File: src/rtl/cc_pkg.sv
// Shared definitions for the condition-code stage: flag packing order,
// branch condition encodings and the packed flag type.
package cc_pkg;

    // Packed flag order is {N, Z, V, C}
    typedef logic [3:0] flags_t;

    localparam int FLAG_N = 3;
    localparam int FLAG_Z = 2;
    localparam int FLAG_V = 1;
    localparam int FLAG_C = 0;

    localparam logic [3:0] COND_AL = 4'd0;
    localparam logic [3:0] COND_EQ = 4'd1;
    localparam logic [3:0] COND_NE = 4'd2;
    localparam logic [3:0] COND_CS = 4'd3;
    localparam logic [3:0] COND_CC = 4'd4;
    localparam logic [3:0] COND_MI = 4'd5;
    localparam logic [3:0] COND_PL = 4'd6;
    localparam logic [3:0] COND_VS = 4'd7;
    localparam logic [3:0] COND_VC = 4'd8;
    localparam logic [3:0] COND_HI = 4'd9;
    localparam logic [3:0] COND_LS = 4'd10;
    localparam logic [3:0] COND_GE = 4'd11;
    localparam logic [3:0] COND_LT = 4'd12;
    localparam logic [3:0] COND_GT = 4'd13;
    localparam logic [3:0] COND_LE = 4'd14;
    localparam logic [3:0] COND_NV = 4'd15;

    function automatic flags_t pack_flags(input logic n, input logic z,
                                          input logic v, input logic c);
        flags_t f;
        f         = '0;
        f[FLAG_N] = n;
        f[FLAG_Z] = z;
        f[FLAG_V] = v;
        f[FLAG_C] = c;
        return f;
    endfunction

endpackage

File: src/rtl/cc_cond_eval.sv
// Combinational branch-condition evaluator: maps a 4-bit condition select
// and the N/Z/V/C flags to a taken/not-taken decision.
module cc_cond_eval
    import cc_pkg::*;
(
    input  logic [3:0] cond,
    input  logic       n,
    input  logic       z,
    input  logic       v,
    input  logic       c,
    output logic       taken
);

    logic ge;

    // Signed comparisons derive from N xor V
    assign ge = (n == v);

    always_comb begin
        taken = 1'b0;
        case (cond)
            COND_AL: taken = 1'b1;
            COND_EQ: taken = z;
            COND_NE: taken = ~z;
            COND_CS: taken = c;
            COND_CC: taken = ~c;
            COND_MI: taken = n;
            COND_PL: taken = ~n;
            COND_VS: taken = v;
            COND_VC: taken = ~v;
            COND_HI: taken = c & ~z;
            COND_LS: taken = ~c | z;
            COND_GE: taken = ge;
            COND_LT: taken = ~ge;
            COND_GT: taken = ~z & ge;
            COND_LE: taken = z | ~ge;
            COND_NV: taken = 1'b0;
            default: taken = 1'b0;
        endcase
    end

endmodule

File: src/rtl/cc_flag_unit.sv
// Condition-code register with carry feedback, branch evaluation and a LIFO
// shadow stack for interrupt entry/exit. Define CC_BYPASS_EN to forward *_in.
module cc_flag_unit
    import cc_pkg::*;
#(
    parameter int STACK_DEPTH = 4,
    parameter int PTR_W       = 3
) (
    input  logic       CLK,
    input  logic       RST,
    input  logic       Z_in,
    input  logic       V_in,
    input  logic       C_in,
    input  logic       N_in,
    input  logic       CC_WE,
    input  logic       SET_C,
    input  logic       CLR_C,
    input  logic       PUSH,
    input  logic       POP,
    input  logic [3:0] COND,
    output logic       Z,
    output logic       V,
    output logic       C,
    output logic       N,
    output logic       Pre_C,
    output logic       TAKEN,
    output logic       FULL,
    output logic       EMPTY,
    output logic       STK_ERR
);

    localparam int IDX_W = PTR_W - 1;
    localparam logic [PTR_W-1:0] DEPTH_PTR = PTR_W'(STACK_DEPTH);

    flags_t           flags_q;
    flags_t           flags_next;
    flags_t           in_flags;
    flags_t           eval_flags;
    flags_t           stk_top;
    flags_t           stk [STACK_DEPTH];
    logic [PTR_W-1:0] ptr_q;
    logic [PTR_W-1:0] ptr_next;
    logic [IDX_W-1:0] top_idx;
    logic [IDX_W-1:0] wr_idx;
    logic             err_q;
    logic             is_empty;
    logic             is_full;
    logic             pop_ok;
    logic             push_ok;
    logic             swap_ok;
    logic             stk_we;
    logic             err_set;

    assign in_flags = pack_flags(N_in, Z_in, V_in, C_in);

    assign is_empty = (ptr_q == '0);
    assign is_full  = (ptr_q == DEPTH_PTR);
    assign top_idx  = ptr_q[IDX_W-1:0] - IDX_W'(1);
    assign stk_top  = stk[top_idx];

    // A simultaneous PUSH+POP is a swap of the top entry; on an empty stack
    // it degrades to a plain POP underflow and nothing is written.
    assign pop_ok  = POP & ~is_empty;
    assign swap_ok = POP & PUSH & ~is_empty;
    assign push_ok = PUSH & ~POP & ~is_full;
    assign stk_we  = push_ok | swap_ok;
    assign wr_idx  = swap_ok ? top_idx : ptr_q[IDX_W-1:0];
    assign err_set = (PUSH & ~POP & is_full) | (POP & is_empty);

    always_comb begin
        flags_next = flags_q;
        if (pop_ok) begin
            flags_next = stk_top;
        end else if (CC_WE) begin
            flags_next = in_flags;
        end else if (SET_C && !CLR_C) begin
            flags_next[FLAG_C] = 1'b1;
        end else if (CLR_C && !SET_C) begin
            flags_next[FLAG_C] = 1'b0;
        end
    end

    always_comb begin
        ptr_next = ptr_q;
        if (push_ok) begin
            ptr_next = ptr_q + PTR_W'(1);
        end else if (pop_ok && !swap_ok) begin
            ptr_next = ptr_q - PTR_W'(1);
        end
    end

    always_ff @(posedge CLK) begin
        if (RST) begin
            flags_q <= '0;
            ptr_q   <= '0;
            err_q   <= 1'b0;
        end else begin
            flags_q <= flags_next;
            ptr_q   <= ptr_next;
            err_q   <= err_q | err_set;
        end
    end

    // Snapshot storage is data only; its contents are meaningless at reset.
    always_ff @(posedge CLK) begin
        if (!RST && stk_we) begin
            stk[wr_idx] <= flags_q;
        end
    end

`ifdef CC_BYPASS_EN
    // Forward the incoming flags so compare-and-branch and ADC chains see
    // them in the same cycle; a valid POP overrides the write, so no forward.
    assign eval_flags = (CC_WE && !pop_ok) ? in_flags : flags_q;
`else
    assign eval_flags = flags_q;
`endif

    cc_cond_eval u_cond_eval (
        .cond  (COND),
        .n     (eval_flags[FLAG_N]),
        .z     (eval_flags[FLAG_Z]),
        .v     (eval_flags[FLAG_V]),
        .c     (eval_flags[FLAG_C]),
        .taken (TAKEN)
    );

    assign Z       = flags_q[FLAG_Z];
    assign V       = flags_q[FLAG_V];
    assign C       = flags_q[FLAG_C];
    assign N       = flags_q[FLAG_N];
    assign Pre_C   = eval_flags[FLAG_C];
    assign FULL    = is_full;
    assign EMPTY   = is_empty;
    assign STK_ERR = err_q;

endmodule

File: config.mk
export PLATFORM = ihp-sg13g2
export DESIGN_NAME = cc_flag_unit
export DESIGN_NICKNAME = d
export VERILOG_FILES = /design/src/rtl/cc_pkg.sv /design/src/rtl/cc_cond_eval.sv /design/src/rtl/cc_flag_unit.sv
export SDC_FILE = /design/constraint.sdc
export NUM_CORES = 1
export LEC_CHECK = 0
export BUFFER_PORTS_ARGS = -buffer_cell sg13g2_buf_2
export CORE_AREA = 20 20 93 96
export DETAILED_ROUTE_END_ITERATION = 8
export DIE_AREA = 0 0 113 116
export PLACE_DENSITY = 0.82
export SLEW_MARGIN = 10
export SYNTH_ARGS = -nofsm -noshare
export SYNTH_HDL_FRONTEND = slang
export SYNTH_SLANG_ARGS = --single-unit
File: constraint.sdc
create_clock -name CLK -period 1.2 [get_ports CLK]
set_input_delay 0.18 -clock CLK [delete_from_list [all_inputs] [get_ports CLK]]
set_output_delay 0.18 -clock CLK [all_outputs]
set_load 0.03 [all_outputs]
Word level (Yosys, flattened, before mapping)
Memory sizes are Yosys's and may differ from the RTL's.
Cells that the tools add are included.
- flip-flop bits (word level): 8
- output and inout port bits: 9
- memories kept: 1
- RAM bits: 16
- memories (memory ; words ; bits a word ; read ports ; clocked after memory_dff ; write ports ; RTL line ; RTL):
    stk ; 4 ; 4 ; 1 ; 0 ; 1 ; cc_flag_unit.sv:40 ; flags_t stk [STACK_DEPTH];
- add/subtract/negate cells: 3
- mux-type cells: 11
- reductions and logical operators: 13
- bitwise logic cells: 22
- eq/ne operators: 17
- operators by type and width (operator ; number):
    $eq A4 B4 Y1 const B ; 8
    $eq A4 B3 Y1 const B ; 4
    $pmux W1 S16 ; 1
    $and A1 B1 Y1 ; 9
    $mux W3 ; 3
    $eq A4 B2 Y1 const B ; 2
    $not A1 Y1 ; 8
    $mux W1 ; 5
    $or A1 B1 Y1 ; 5
    $eq A4 B1 Y1 const B ; 1
    $logic_and A1 B1 Y1 ; 4
    $logic_not A1 Y1 ; 4
    $logic_not A4 Y1 ; 1
    $mux W4 ; 1
    $reduce_bool A2 Y1 ; 2
    $reduce_bool A4 Y1 ; 1
    $add A3 B1 Y3 const B ; 1
    $eq A3 B3 Y1 const B ; 1
    $logic_not A3 Y1 ; 1
    $sub A3 B1 Y3 const B ; 1
    $mux W2 ; 1
    $sub A2 B1 Y2 const B ; 1
    $eq A1 B1 Y1 ; 1

Logic depth before layout (Yosys ltp)
- depth after elaboration: 7
- mapped depth: 7
- depth with buffers taken out: 5

Hierarchy
Synthesis repeated with hierarchy kept, for this count alone.
- cells, all modules: 154
- area, all modules: 2788.6 um^2
- by module, submodules not included (module ; times used ; area each (um^2) ; sequential area each (um^2) ; cells an instance):
    cc_flag_unit ; 1 ; 2458.4 ; 1175.7 ; 121
    cc_cond_eval ; 1 ; 330.2 ; 0.0 ; 33

Least setup slack after synthesis
Ideal clock, no wire load.
- kind: flip-flop to output port
- from: register flags_q[1] (netlist: eval_flags[1])
- to: output TAKEN
- path slack: 0.045 ns
- data arrival time: 0.975 ns
- cell stages (with the launch flop): 6
- buffers on the path: 0
- required time: 1.020 ns
- cell sequence: dfrbpq_1 > xnor2_1 > nand2b_1 > a21oi_1 > mux2_1 > a21oi_1
- word-level cells in the longest chain between the ends: 4
- RTL lines (item ; RTL line ; RTL):
    start, declared ; cc_flag_unit.sv:35 ; flags_t flags_q;
    start signal, assigned ; cc_flag_unit.sv:98 ; flags_q <= flags_next;
    $eq A1 B1 Y1 ; cc_cond_eval.sv:17 ; assign ge = (n == v);
    $not A1 Y1 ; cc_cond_eval.sv:34, cc_cond_eval.sv:36 ;
    $or A1 B1 Y1 ; cc_cond_eval.sv:36 ; COND_LE: taken = z | ~ge;
    $pmux W1 S16 (*) ; cc_cond_eval.sv:21 ; case (cond)
    end, declared ; cc_flag_unit.sv:26 ; output logic TAKEN,
Mark *: on every way between the ends. The rest lies on a longest branch, timed or not.

Final worst setup path
- from: register flags_q[3] (netlist: eval_flags[3])
- to: output TAKEN
The elaborated chain is that of the path after synthesis.

==> flow_summary.toml <==
[cells_and_area]
multi_input_area_um2 = 1380
final-seq-area_um2 = 1180
design_area_um2 = 3270
drive_gt1_share_pct = 22.1
final_core_util_pct = 62.9
area.growth.synth_to_final_pct = 16.9
diodes = 0
fin_nets = 234
fillCellCount = 279

[route]
dr.pass1.iters = 4
routed-via-count = 1288
drt_iter0_markers = 122
drc = 0
wirelength_um = 5290
viasPerCell = 5.94
antenna_left = 0
routedWlPerCell_um = 24.4

[global_route]
use_metal2_pct = 16.8
grt_max_degree = 9
grt_pass1_vias = 1244
antenna_found_initial = 0
grtUsagemetal3_pct = 7.35
grt.busiest_layer = "Metal2"
metal4_usage_pct = 0
grt_overflow = 0
track_usage_pct = 5.77
grt_first_pass_wirelength_um = 8170

[pwr]
powerDensity_nw_per_um2 = 545
ir_worst_vdd_mv = 4.49
finalPower_mw = 1.78
p_leak_nw = 138

[run]
maxCapViolations = 0

[sta]
clock_skew_ns = 0.000848
rsz0062_at_grt = "true"
drv_slew = 0
drv_fanout = 0
worst_slack_ns = -0.0709
hold_viol = 0
max_freq_mhz = 787
fin_crit_ns = 1.27
setup-violations-final = 1
slew_headroom_pct = 87.1
fin_crit_sh_pct = 106
tightest_slew_ns = 0.323

[clock_tree]
cts.clk_slew.worst_paths_ns = 0.04
cts_sinks = 24
insertion_delay_ns = 0.19
cts_tree = "built"
cts_root_buf = "buf_4"
cts-hold-fix-buffers = 0
ctsLongestPathBuffers = 2
cts.htree.levels = 2
cts_inserted_buffers = 5

[critical_path]
worst-path-max-fanout = 2
start_kind = "flip-flop"
cp.arrival_ns = 1.09
crit_type = "reg2out"
end_kind = "output pin"
cp.required_ns = 1.02

[die]
row_count = 19
core_um2 = 5210
die_y_um = 116
ios = 24
tapcell.inserted = 0
start_util_pct = 53.8
die_w_um = 113
die_area_um2 = 13100

[yosys]
ys.flop_type = "dfrbpq_1"
syn_avg_cell_area_um2 = 17.9
synth_comb_area_leader = "simple AND/OR/NAND/NOR gates"
synth-simple-area-share_pct = 20.0
ys_warn_count = 1
ys_seq_elements = 24
synth_cell_types = 36
synthMuxAreaShare_pct = 15.8
synth_compound_area_share_pct = 11.1
synthesis.area_um2 = 2800
synth-seq-area-share_pct = 42.0
synthCells = 156
synth_xor_area_share_pct = 1.56

[placement]
pre_cts_slack_ns = 0.0154
portBuffers = 23
dp_hpwl_um = 4160
gp_congestion = 0.464
place_area_um2 = 3080

[run_status]
violations = "negative setup slack"
status = "finished, violations left"

[hold_path]
hold_path.class = "in2reg"
==> worst max-delay path, cell delays in order (launching register included) <==
cell and delay [ns]:
dfrbpq_2 0.20, buf_2 0.09, xnor2_1 0.10, nand2b_1 0.09
a21oi_2 0.07, mux2_1 0.18, a21oi_2 0.08, buf_8 0.09
==> power by group <==
part | switching, mW | total [mW] | internal [mW]
registers | 0.0257 | 1.19 | 1.16
clock network | 0.168 | 0.322 | 0.154
logic | 0.138 | 0.274 | 0.136
==> timing repair <==
action | in CTS | in global routing
pin swaps | 2 | 3
gates resized for setup | 8 | 6
setup buffers | 5 | 0
endpoints found under the setup margin | 1 | 1
==> Yosys cell counts, types with 2 or more instances <==
cell type / n / area [um^2]
a221oi_1: 3 / 43.5
a21oi_1: 16 / 145
nor2_1: 12 / 87.1
o21ai_1: 8 / 72.6
nor3_2: 2 / 32.7
nand2_1: 8 / 58.1
nand2b_2: 2 / 29.0
dfrbpq_1: 24 / 1180
buf_2: 4 / 36.3
buf_16: 2 / 90.7
mux4_1: 4 / 152
buf_8: 3 / 70.8
nand2b_1: 6 / 54.4
mux2_1: 16 / 290
and2_1: 2 / 18.1
a22oi_1: 2 / 21.7
nor2b_1: 14 / 127
xnor2_1: 2 / 29.0
buf_4: 2 / 29.0
inv_1: 5 / 27.2
nor4_1: 2 / 21.8
nor3_1: 3 / 27.2
==> layout by cell type, fill, tap and decap left out, types with 2 or more instances in the layout <==
| master | synthesis | routed |
|---|---|---|
| a22oi_1 | 2 | 2 |
| nand2b_1 | 6 | 6 |
| and2_1 | 2 | 2 |
| nor3_1 | 3 | 3 |
| mux2_1 | 16 | 16 |
| dfrbpq_1 | 24 | 23 |
| buf_4 | 2 | 5 |
| a221oi_1 | 3 | 3 |
| a21oi_2 | 1 | 3 |
| nor2_1 | 12 | 12 |
| nand2_1 | 8 | 8 |
| nand2b_2 | 2 | 2 |
| tiehi | 1 | 24 |
| o21ai_1 | 8 | 8 |
| nor2b_2 | 0 | 2 |
| xnor2_1 | 2 | 2 |
| buf_2 | 4 | 24 |
| inv_1 | 5 | 4 |
| buf_8 | 3 | 4 |
| nor2b_1 | 14 | 12 |
| mux4_1 | 4 | 4 |
| a21oi_1 | 16 | 14 |
| nor3_2 | 2 | 2 |
| buf_1 | 1 | 17 |
==> stage by stage <==
| step | cells | hold WS (ns) | TNS [ns] |
|---|---|---|---|
| detailed placement | 207 | 0.287 | 0 |
| finish | 217 | 0.145 | -0.0709 |
| floorplan | 179 | 0.262 | 0 |
| global placement | 207 | 0.274 | 0 |
| global route | 217 | 0.136 | -0.123 |
| CTS | 217 | 0.138 | -0.0975 |
==> per-layer routing <==
layer   vias up  wire length [um]
Metal4        0               202
Metal1      666                 -
Metal2      576              3270
Metal3       46              1820
Metal5        -                 0
==> worst paths after layout <==
path | from | to | slack [ns] | depth (start not counted)
max | eval_flags[3]$_SDFFE_PP0P_ | TAKEN | -0.07 | 7
min | RST | eval_flags[2]$_SDFFE_PP0P_ | 0.15 | 2
max reg2reg | ptr_q[1]$_SDFFE_PP0P_ | stk[1][0]$_DFFE_PP_ | 0.12 | 5
min reg2reg | STK_ERR$_SDFF_PP0_ | STK_ERR$_SDFF_PP0_ | 0.29 | 2
==> sequential cells by signal (all words and copies together), names as in the netlist <==
register,count
ptr_q,3
STK_ERR,1
eval_flags,4
stk,16
==> final cells by class <==
cell class	instances	share of cell area (%)
timing repair buffer	45	13.3
sequential	24	36.0
clock buffer	5	2.22
inverter	5	0.887
multi-input combinational	114	42.3
tie	24	5.32
==> kinds of logic after synthesis <==
family / after synthesis
AOI/OAI and AO/OA: 31
xor gates and xnor gates: 3
buffers and inverters: 17
DFF: 24
muxes: 20
other: 1
and+or+nand+nor: 60
(Power assumes the default switching activity.)
